[config.mk]
export PLATFORM = asap7
export DESIGN_NAME = bcd_to_bin
export DESIGN_NICKNAME = d
export VERILOG_FILES = /design/src/rtl/bcd_to_bin.sv
export SDC_FILE = /design/constraint.sdc
export NUM_CORES = 1
export LEC_CHECK = 0
export ABC_AREA = 1
export BUFFER_PORTS_ARGS = -buffer_cell BUFx2_ASAP7_75t_R
export CAP_MARGIN = 5
export CORE_MARGIN = 1
export CORE_UTILIZATION = 45
export CORNER = WC
export CTS_CLUSTER_SIZE = 28
export DETAILED_ROUTE_END_ITERATION = 10
export PLACE_DENSITY = 0.71
export SYNTH_ARGS = -nofsm -noshare
export SYNTH_HDL_FRONTEND = slang
export SYNTH_SLANG_ARGS = --single-unit
[constraint.sdc]
# times in ps, capacitances in fF
create_clock -name clk -period 960 [get_ports clk]
set_input_delay 192 -clock clk [delete_from_list [all_inputs] [get_ports clk]]
set_output_delay 192 -clock clk [all_outputs]
set_load 1 [all_outputs]
[src/rtl/bcd_to_bin.sv]
// Sequential BCD-to-binary converter using reverse double-dabble.
// One shift-and-correct iteration per clock; start/busy/done handshake.
module bcd_to_bin #(
  parameter int unsigned DIGITS = 2,
  parameter int unsigned BIN_W  = 7
) (
  input  logic                  clk,
  input  logic                  resetn,
  input  logic                  start,
  input  logic [4*DIGITS-1:0]   bcd_in,
  output logic [BIN_W-1:0]      bin_out,
  output logic                  busy,
  output logic                  done,
  output logic                  err
);

  localparam int unsigned BCD_W  = 4 * DIGITS;
  localparam int unsigned WORK_W = BCD_W + BIN_W;
  localparam int unsigned CNT_W  = $clog2(BIN_W + 1);

  localparam logic [0:0] S_IDLE = 1'b0;
  localparam logic [0:0] S_CONV = 1'b1;

  logic [0:0]        state, state_nx;
  logic [WORK_W-1:0] work, work_nx, work_step;
  logic [CNT_W-1:0]  cnt, cnt_nx;
  logic [BIN_W-1:0]  bin_nx;
  logic              busy_nx, done_nx, err_nx;
  logic              bad_digit;

  // Any nibble above 9 makes the request invalid.
  always_comb begin
    bad_digit = 1'b0;
    for (int d = 0; d < DIGITS; d++) begin
      if (bcd_in[4*d +: 4] > 4'd9) bad_digit = 1'b1;
    end
  end

  // One iteration: shift right, then pull 3 out of every BCD field that reached 8.
  always_comb begin
    work_step = work >> 1;
    for (int d = 0; d < DIGITS; d++) begin
      if (work_step[BIN_W + 4*d +: 4] >= 4'd8)
        work_step[BIN_W + 4*d +: 4] = work_step[BIN_W + 4*d +: 4] - 4'd3;
    end
  end

  always_comb begin
    state_nx = state;
    work_nx  = work;
    cnt_nx   = cnt;
    bin_nx   = bin_out;
    err_nx   = err;
    busy_nx  = busy;
    done_nx  = 1'b0;
    case (state)
      S_IDLE: begin
        busy_nx = 1'b0;
        if (start) begin
          if (bad_digit) begin
            bin_nx  = '0;
            err_nx  = 1'b1;
            done_nx = 1'b1;
          end else begin
            work_nx  = {bcd_in, {BIN_W{1'b0}}};
            cnt_nx   = CNT_W'(BIN_W);
            err_nx   = 1'b0;
            busy_nx  = 1'b1;
            state_nx = S_CONV;
          end
        end
      end
      S_CONV: begin
        work_nx = work_step;
        cnt_nx  = cnt - CNT_W'(1);
        busy_nx = 1'b1;
        if (cnt == CNT_W'(1)) begin
          bin_nx   = work_step[BIN_W-1:0];
          done_nx  = 1'b1;
          busy_nx  = 1'b0;
          state_nx = S_IDLE;
        end
      end
      default: begin
        busy_nx  = 1'b0;
        state_nx = S_IDLE;
      end
    endcase
  end

  always_ff @(posedge clk or negedge resetn) begin
    if (!resetn) begin
      state   <= S_IDLE;
      work    <= '0;
      cnt     <= '0;
      bin_out <= '0;
      busy    <= 1'b0;
      done    <= 1'b0;
      err     <= 1'b0;
    end else begin
      state   <= state_nx;
      work    <= work_nx;
      cnt     <= cnt_nx;
      bin_out <= bin_nx;
      busy    <= busy_nx;
      done    <= done_nx;
      err     <= err_nx;
    end
  end

endmodule

==> summary.txt, run 1 <==
Finish
  • Post-Layout Cell Count: 238
  • Fill cells: 259
  • Ant diodes: 0
  • Layout area overhead: 16.64%
  • Area of all sequential standard cells: 10.24 µm²
  • Multi-input combinational cell area: 9.871 µm²
  • Share of cells above drive strength 1: 18.62%
  • Nets: 200

Placed design
  • GP Congestion: 0.5084
  • Dpl ws: 430.6 ps
  • DP HPWL: 256.7 µm
  • IO buf count: 20
  • Cells after DPL: 234

Global routing
  • M4 global-route usage: 1.784%
  • Overflow after GRT: 0
  • Vias in the first global route: 1291
  • Global-route wire length before repair: 568 µm
  • Gr busiest metal: M2
  • Total track usage: 5.489%
  • Maximum number of pins on one net before global-route repair: 34
  • GR Util M2: 12.91%
  • M3 Usage GRT: 10.49%

Floorplanning
  • FP Rows: 25
  • DIE AREA: 80.32 µm²
  • Die Span Y: 8.962 µm
  • Core area: 46.66 µm²
  • I/O pin total: 21
  • Die width: 8.962 µm
  • Initial cell density of the core: 46.75%

Critical path
  • Reg-to-reg endpoint: done
  • Crit Path Max Fanout: 33
  • CP arrival: 369 ps
  • R2r startpoint: state
  • Slowest CP cell: BUFx3
  • Worst Path Buf+Inv: 3
  • Setup CP Type: reg -> out
  • Cell breakdown of the critical path: BUFx3 -> INVx5 -> BUFx2
  • CP Launch Type: flip-flop
  • CP Capture Type: output port
  • Slowest stage delay, CP: 101 ps
  • Top delay family on crit path: buffers and inverters
  • Worst EP required: 768 ps
  • Setup slack, reg-to-reg: 501 ps
  • Depth of the most critical reg-to-reg path: 4

Yosys
  • Netlist cell types: 22
  • Synth top area share: 46.93%
  • Main synth FF type: DFFASRHQNx1
  • Commonest cells in the netlist: DFFASRHQNx1 (27), OAI21x1 (24), INVx1 (17), NOR2x1 (17), NAND2x1 (13)
  • Gate Count Post-Synth: 144
  • Post-synth ARST share: 100.0%
  • Register area share after synthesis: 46.93%
  • Avg Synthesized Cell Area: 0.1515 µm²
  • Synth warn: 1
  • Seq cells post-synth: 27
  • Post-synthesis adder-cell area fraction: 0%
  • Post-synthesis xor/xnor area fraction: 0%
  • Largest family of logic cells by synthesized area: compound AO/OA/AOI/OAI gates
  • Yosys top cell by area: DFFASRHQNx1
  • Post-Syn Area: 21.81 µm²
  • Compound-Gate Fraction of Synth Area: 24.53%
  • Top-count cell post-synth: DFFASRHQNx1
  • Top post-synthesis cells by area: DFFASRHQNx1 (47%), OAI21x1 (13%), NOR2x1 (6.8%), NAND2x1 (5.2%), NAND3x1 (4.4%)
  • Simple-gate share of the synthesized area: 20.72%

Drt
  • WL M2: 127 µm
  • Vias/cell: 5.668
  • Drt pass-1 iters: 3
  • M4 wire len: 26 µm
  • Routed wl M3: 160 µm
  • Antenna Violating Nets Remaining: 0
  • Final wirelength: 323 µm
  • WL per Instance: 1.357 µm
  • Vias: 1349
  • Initial DRC count: 53
  • DRC viols: 0

STA
  • Fin crit share: 58.41%
  • RSZ-0062 raised after global routing: no
  • Final setup violation count: 0
  • Setup WS post-layout: 399.2 ps
  • Tmin final: 560.8 ps
  • Setup TNS: 0 ps
  • Max transition margin: 24.74%
  • Slew Viols, Final: 0
  • Fin. Hold Viols: 0
  • Max Clock Skew: 8.566 ps
  • FMAX: 1.783 GHz
  • Pin slew with the least headroom to its limit: 240.8 ps

Clock network
  • Postcts setup bufs: 0
  • H-tree depth: 1
  • Longest Clk Path Bufs: 2
  • CTS tree: done
  • Worst-Skew Late Latency: 77 ps
  • CTS buffer count: 3
  • CTS root buf: BUFx2
  • CTS resizes: 0
  • Hold-fix buffers, CTS: 0
  • Clk pin slew, worst setup/hold paths: 74 ps
  • Clock Sink Count: 27

Power and ir drop
  • Leak: 211.6 nW
  • Max IR drop VDD: 0.001049 V
  • Power, Total: 0.1266 mW
  • PwrDens: 4976 nW/µm²

Worst hold path
  • Hold_sp: work[7]
  • Worst hold path type: reg -> reg
  • Hold path endpoint: work[6]
  • Worst hold path depth: 1

Job
  • Max-cap violations: 0

Run status
  • Status: finished, final reports clean
## layer usage
metal	share of wire, %	up-vias
M1	-	528
M2	39	757
M7	0	-
M3	50	50
M4	8.0	14
M6	0	0
M5	2.8	0
## worst max path at each step
stage / start / endpoint / depth (start not counted)
floorplan: bcd_in[6] / work[13] / 6
global placement: bcd_in[1] / cnt[1] / 6
detailed placement: bcd_in[6] / cnt[1] / 6
CTS: state / busy / 3
global route: state / busy / 3
finish: state / busy / 3
## cell usage in the layout, fill, tap and decap left out
cell          n
AND2x2        4
AND3x1        1
AND4x1        1
AO21x1        5
AOI21x1       8
BUFx2        23
BUFx3         1
DFFASRHQNx1  27
INVx1        17
INVx4         1
INVx5         1
NAND2x1      13
NAND2x2       1
NAND3x1       6
NOR2x1       17
NOR3x1        1
OA21x2        3
OAI21x1      24
OAI22x1       6
OR2x2         1
TIEHIx1      27
## layout make-up
type | count | area share, %
multi-input cells | 91 | 38.80
clock inverters | 1 | 0.3438
flip-flops and latches | 27 | 40.23
well taps | 50 | 5.731
inverters | 18 | 3.324
clock buffers | 3 | 0.8596
repair buffers | 21 | 6.074
tie cells | 27 | 4.642
## state kept, by name (all words and copies together) (netlist names)
signal,flops
cnt,3
err,1
work,14
bin_out,7
done,1
state,1
## worst reg2reg max path, stage delays in order (launching register included)
cell and delay (ps):
DFFASRHQNx1 102, BUFx3 86, INVx5 53, AND4x1 105, OR2x2 82
## through the flow
| stage | util, % | hold WS, ps | cell area [µm²] |
|---|---|---|---|
| 2_1_floorplan | - | 78.86 | 22.95 |
| 3_3_place_gp | 53.87 | 81.85 | 25.14 |
| 3_5_place_dp | 53.87 | 82.98 | 25.14 |
| 4_1_cts | 54.53 | 79.94 | 25.44 |
| 5_1_grt | 54.53 | 80.27 | 25.44 |
| 6_report | 54.53 | 76.85 | 25.44 |
## logic make-up (layout without fill, tap and decap cells)
kind of cell | after synthesis | after routing
AOI/OAI and AO/OA | 46 | 46
DFF | 27 | 27
and+or+nand+nor | 45 | 45
buffers and inverters | 25 | 43
other | 1 | 27
## power by group
part	internal (mW)	switching, mW	total [mW]
combinational	0.0263	0.0367	0.0631
sequential	0.0409	0.0116	0.0525
clock	0.00302	0.00794	0.0110
total	0.0702	0.0562	0.127
No activity file was read; power rests on OpenSTA's default activity.
==> run 2: changes to the inputs <==
--- a/config.mk
+++ b/config.mk
@@ -5,7 +5,7 @@
 export SDC_FILE = /design/constraint.sdc
 export NUM_CORES = 1
 export LEC_CHECK = 0
-export ABC_AREA = 1
+export ABC_AREA = 0
 export BUFFER_PORTS_ARGS = -buffer_cell BUFx2_ASAP7_75t_R
 export CAP_MARGIN = 5
 export CORE_MARGIN = 1
@@ -13,7 +13,7 @@
 export CORNER = WC
 export CTS_CLUSTER_SIZE = 28
 export DETAILED_ROUTE_END_ITERATION = 10
-export PLACE_DENSITY = 0.71
+export PLACE_DENSITY = 0.74
 export SYNTH_ARGS = -nofsm -noshare
 export SYNTH_HDL_FRONTEND = slang
 export SYNTH_SLANG_ARGS = --single-unit
==> constraint.sdc (replaced) <==
# times in ps, capacitances in fF
create_clock -name clk -period 450 [get_ports clk]
set_input_delay 90 -clock clk [delete_from_list [all_inputs] [get_ports clk]]
set_output_delay 90 -clock clk [all_outputs]
set_load 1 [all_outputs]
==> run 2 against run 1 <==
Compared with the run above:
- cell count decreased by 11%
- non-clock buffer count grew 2
- die area shrank 8.5%
- critical path depth shrank 1
- clock-buffer cell count grew 1
- critical path type unchanged
- largest cell class unchanged
==> summary.txt, run 2 <==
Finish
  • Share of cells above drive strength 1: 29.70%
  • Fill cells: 232
  • Nets: 177
  • Layout area overhead: 19.26%
  • Reg with most FFs: work
  • Ant diodes: 0
  • Largest register FFs: 14
  • Most frequent cells in the layout: DFFASRHQNx1 (27), TIEHIx1 (27), BUFx2 (27), INVx1 (15), OAI22x1 (13)
  • Area of all sequential standard cells: 10.24 µm²
  • Largest regs: work (14), bin_out (7), cnt (3)
  • Multi-input combinational cell area: 7.698 µm²

Global routing
  • Total track usage: 5.697%
  • Vias in the first global route: 1238
  • Overflow after GRT: 0
  • Global-route wire length before repair: 549 µm
  • Maximum number of pins on one net before global-route repair: 28

STA
  • Final setup violation count: 0
  • Setup TNS: 0 ps
  • Pin slew with the least headroom to its limit: 178.4 ps
  • FMAX: 2.475 GHz
  • Fin. Hold Viols: 0
  • Fin crit share: 89.80%
  • Max transition margin: 44.26%
  • Tmin final: 404.1 ps
  • RSZ-0062 raised after global routing: no
  • Slew Viols, Final: 0
  • WHS: 31.38 ps
  • Max Clock Skew: 9.550 ps

Critical path
  • Slowest stage delay, CP: 141 ps
  • Crit path depth: 2
  • CP Capture Type: output port
  • CP arrival: 314 ps
  • CP Launch Type: flip-flop
  • Crit Path Max Fanout: 9
  • Worst Path Buf+Inv: 2
  • Slowest CP cell: DFFASRHQNx1
  • Cell breakdown of the critical path: INVx2 -> BUFx2
  • Worst EP required: 360 ps
  • Setup CP Type: reg -> out
  • Top delay family on crit path: flip-flops
  • Depth of the most critical reg-to-reg path: 4

Yosys
  • Gate Count Post-Synth: 120
  • Synth warn: 1
  • Avg Synthesized Cell Area: 0.1621 µm²
  • Register area share after synthesis: 52.62%
  • Top post-synthesis cells by area: DFFASRHQNx1 (53%), OAI22x1 (9.7%), OA21x2 (5.8%), AO21x1 (3.6%), INVx1 (3.4%)
  • Synth top area share: 52.62%
  • Post-synthesis xor/xnor area fraction: 1.649%
  • Seq cells post-synth: 27
  • Commonest cells in the netlist: DFFASRHQNx1 (27), INVx1 (15), OAI22x1 (13), OA21x2 (11), AO21x1 (8)
  • Yosys top cell by area: DFFASRHQNx1
  • Post-Syn Area: 19.45 µm²
  • Netlist cell types: 24
  • Largest family of logic cells by synthesized area: compound AO/OA/AOI/OAI gates
  • Top-count cell post-synth: DFFASRHQNx1
  • Main synth FF type: DFFASRHQNx1
  • Simple-gate share of the synthesized area: 11.09%
  • Post-synth ARST share: 100.0%
  • Compound-Gate Fraction of Synth Area: 26.84%
  • Post-synthesis adder-cell area fraction: 0%

Placed design
  • DP HPWL: 246.2 µm
  • IO buf count: 20
  • GP Congestion: 0.4899

Clock network
  • CTS buffer count: 3
  • Longest Clk Path Bufs: 2
  • Hold-fix buffers, CTS: 0
  • CTS root buf: BUFx2
  • Worst-Skew Late Latency: 76 ps
  • CTS tree: done
  • CTS resizes: 0
  • Clk pin slew, worst setup/hold paths: 70 ps
  • Clock Sink Count: 27
  • Postcts setup bufs: 0
  • H-tree depth: 1

Power and ir drop
  • Int Pwr: 0.1511 mW
  • Switch share: 38.42%
  • Sequential Power Share: 47.8%
  • Combinational cell fraction of total power: 42.9%
  • Max IR drop VDD: 0.001853 V
  • Clock power share: 9.3%
  • NetSw: 0.09439 mW
  • Leak: 192.9 nW
  • PwrDens: 10590 nW/µm²

Worst hold path
  • Worst hold path type: in -> async

Floorplanning
  • I/O pin total: 21
  • Core area: 42.34 µm²
  • DIE AREA: 73.51 µm²
  • Die Span Y: 8.574 µm
  • FP Rows: 24
  • Die width: 8.574 µm
  • Initial cell density of the core: 45.94%

Run status
  • Status: finished, final reports clean

Drt
  • Initial DRC count: 33
  • Drt pass-1 iters: 2
  • Vias/cell: 5.915
  • WL per Instance: 1.507 µm
  • Vias: 1260
  • DRC viols: 0
  • Antenna Violating Nets Remaining: 0
  • Final wirelength: 321 µm

Job
  • Max-cap violations: 0
## run 2: cell count changes in the layout (fill, tap and decap cells not counted), sizes merged, moves of 6 or more
cell   previous run  this run
OAI21            24         3
NAND3             6         0
OAI22             6        13
NOR2             17         7
OA21              3        11
NAND2            14         6
## run 2: path summary, 6_finish.rpt
path | from | endpoint | slack [ps]
max | state | busy | 46
min | resetn | bin_out[1] | 31
max reg2reg | cnt[1] | bin_out[0] | 96
min reg2reg | bin_out[3] | bin_out[3] | 82
max in group asynchronous | resetn | work[11] | 370
min in group clk | bcd_in[5] | work[12] | 64
## run 2: logic make-up after synthesis
logic type | after synthesis
buffers and inverters | 24
and+or+nand+nor | 22
xor gates and xnor gates | 2
other | 1
DFF | 27
AOI/OAI and AO/OA | 44
## run 2: worst reg2reg max path, delay by kind of cell, from the launching register on
kind,cells,stage delay (ps)
flops,1,137
simple gates,2,89
compound gates,2,100
## run 2: stage by stage
stage	total power, mW	instances	area (µm²)	setup WS, ps	util, %
6_report	0.2457	213	23.20	45.92	54.79
5_1_grt	0.2553	213	23.20	34.86	54.79
4_1_cts	0.2460	213	23.20	45.09	54.79
3_5_place_dp	0.2241	209	22.91	88.67	54.10
3_3_place_gp	0.2212	209	22.91	93.73	54.10
2_1_floorplan	0.2099	146	20.59	107.6	-
## run 2: cell type report
type | count | share of cell area (%)
Clock buffer | 4 | 1.257
Inverter | 16 | 3.080
Tie cell | 27 | 5.091
Sequential cell | 27 | 44.12
Tap cell | 48 | 6.034
Timing Repair Buffer | 23 | 7.228
Multi-Input combinational cell | 68 | 33.19
## run 2: power by group through the flow
stage / Combinational [mW] / Sequential (mW) / Clock (mW)
2_1_floorplan: 0.100 / 0.110 / 0
3_3_place_gp: 0.103 / 0.118 / 0
3_5_place_dp: 0.105 / 0.119 / 0
4_1_cts: 0.106 / 0.117 / 0.0231
5_1_grt: 0.111 / 0.120 / 0.0245
6_report: 0.105 / 0.117 / 0.0229
## run 2: per-layer routing
layer  global-route usage (%)  wire, µm  up-vias
M1                          -         -      467
M4                      1.975        23        8
M2                      12.24       122      722
M5                      1.264         5        0
M3                      12.07       169       63
M6                          0         0        0
M7                          0         0        -
==> run 3: changes to the inputs <==
--- a/config.mk
+++ b/config.mk
@@ -8,6 +8,7 @@
 export ABC_AREA = 0
 export BUFFER_PORTS_ARGS = -buffer_cell BUFx2_ASAP7_75t_R
 export CAP_MARGIN = 5
+export CORE_ASPECT_RATIO = 1.25
 export CORE_MARGIN = 1
 export CORE_UTILIZATION = 45
 export CORNER = WC
==> run 3 against run 2 <==
Compared with the run above:
- sequential share of layout area shrank 0.47 points
- global-route usage up 0.090 points
- routed wire length grew 0.93%
- register-to-register slack lost 3 ps
- sequential power is essentially flat
- maximum frequency decreased by 3.3%
- cell count increased by 1.9%
- worst hold slack improved by 3.0 ps
==> summary.txt, run 3 (synthesis gave the netlist of run 2 again) <==
Worst hold path
  • Worst hold path type: in -> async

Drt
  • Vias/cell: 5.618
  • Initial DRC count: 45
  • Top routing layer in use: M5
  • Drt pass-1 iters: 2
  • Antenna Violating Nets Remaining: 0
  • Routed wl M3: 174 µm
  • Final wirelength: 324 µm
  • Vias: 1219
  • WL per Instance: 1.493 µm
  • WL M2: 112 µm
  • M4 wire len: 32 µm
  • DRC viols: 0

Power and ir drop
  • Switch share: 37.49%
  • Combinational cell fraction of total power: 41.9%
  • Leak: 196.2 nW
  • NetSw: 0.09412 mW
  • PwrDens: 10710 nW/µm²
  • Int Pwr: 0.1567 mW
  • Sequential Power Share: 46.7%
  • Max IR drop VDD: 0.004728 V
  • Clock power share: 11.4%

Clock network
  • CTS root buf: BUFx2
  • Longest Clk Path Bufs: 2
  • H-tree depth: 1
  • CTS resizes: 0
  • Hold-fix buffers, CTS: 0
  • Postcts setup bufs: 0
  • CTS buffer count: 3
  • Clk pin slew, worst setup/hold paths: 67 ps
  • CTS tree: done
  • Worst-Skew Late Latency: 74 ps
  • Clock Sink Count: 27

Finish
  • Layout area overhead: 20.54%
  • Nets: 177
  • Largest regs: work (14), bin_out (7), cnt (3)
  • Reg with most FFs: work
  • Fill cells: 226
  • Most frequent cells in the layout: DFFASRHQNx1 (27), TIEHIx1 (27), BUFx2 (26), INVx1 (15), OAI22x1 (13)
  • Post-Layout Cell Count: 217
  • Ant diodes: 0
  • Share of cells above drive strength 1: 29.70%
  • Largest register FFs: 14

Global routing
  • Overflow after GRT: 0
  • Maximum number of pins on one net before global-route repair: 28
  • Vias in the first global route: 1233
  • Total track usage: 5.787%
  • Global-route wire length before repair: 557 µm

STA
  • RSZ-0062 raised after global routing: no
  • Max Clock Skew: 7.547 ps
  • Slew Viols, Final: 0
  • Max transition margin: 42.91%
  • Setup TNS: 0 ps
  • Tmin final: 418.0 ps
  • Pin slew with the least headroom to its limit: 182.7 ps
  • FMAX: 2.393 GHz
  • Fin crit share: 92.88%
  • Fin. Hold Viols: 0
  • Final setup violation count: 0

Floorplanning
  • Initial cell density of the core: 47.51%
  • Core area: 40.94 µm²
  • FP Rows: 26
  • DIE AREA: 73.68 µm²
  • Die width: 7.880 µm
  • I/O pin total: 21
  • Die Span Y: 9.350 µm

Job
  • Max-cap violations: 0

Placed design
  • Cells after DPL: 213
  • DP HPWL: 241 µm
  • IO buf count: 20
  • GP Congestion: 0.4878

Critical path
  • CP Capture Type: output port
  • R2r startpoint: state
  • CP startpoint: state
  • CP Launch Type: flip-flop
  • Crit Path Max Fanout: 9
  • CP arrival: 328 ps
  • Setup CP Type: reg -> out
  • Worst EP required: 360 ps

Run status
  • Status: finished, final reports clean
## run 3: cell types whose count changed in the layout (fill, tap and decap cells not counted)
cell,previous run,this run
BUFx2,27,26
BUFx10,0,1
## run 3: worst paths after layout
path	to	slack, ps	cells past startpoint
max in group asynchronous	work[14]	370	1
worst min-delay path	bin_out[0]	34	1
worst max register to register	work[10]	93	3
worst max-delay path	busy	32	2
min in group clk	work[7]	61	3
worst min register to register	bin_out[3]	81	1
## run 3: through the flow
| step | hold slack (ps) | utilization [%] | power, mW | setup WS, ps | area [µm²] |
|---|---|---|---|---|---|
| floorplan | 61.75 | - | 0.2099 | 107.6 | 20.59 |
| global placement | 84.67 | 56.23 | 0.2212 | 92.31 | 23.02 |
| detailed placement | 83.69 | 56.23 | 0.2239 | 85.67 | 23.02 |
| CTS | 35.23 | 57.27 | 0.2522 | 30.00 | 23.44 |
| global route | 34.17 | 57.27 | 0.2610 | 15.04 | 23.44 |
| finish | 34.35 | 57.27 | 0.2511 | 32.03 | 23.44 |
## run 3: per-layer routing
metal	GRT usage (%)	vias to the layer above
M7	0	-
M6	0	0
M5	1.326	0
M4	2.339	6
M3	12.01	61
M2	12.52	685
M1	-	467
## run 3: worst max-delay path, stage by stage (launching register included)
cell and delay (ps):
DFFASRHQNx1 149, INVx2 59, BUFx2 45
## run 3: final cells by class
type                    instances  area, µm²  share of cell area, %
flip-flops and latches         27      10.24                  43.66
well taps                      52      1.516                  6.468
clock buffers                   4     0.4228                  1.803
inverters                      16     0.7144                  3.047
tie cells                      27      1.181                  5.037
multi-input cells              68      7.698                  32.84
repair buffers                 23      1.677                  7.152
## run 3: power groups by stage
| stage | Combinational, mW | Sequential (mW) | Clock (mW) |
|---|---|---|---|
| after CTS | 0.105 | 0.117 | 0.0294 |
| after detailed placement | 0.105 | 0.119 | 0 |
| final | 0.105 | 0.117 | 0.0287 |
| after global placement | 0.103 | 0.118 | 0 |
| after global routing | 0.111 | 0.119 | 0.0309 |
| after floorplan | 0.100 | 0.110 | 0 |
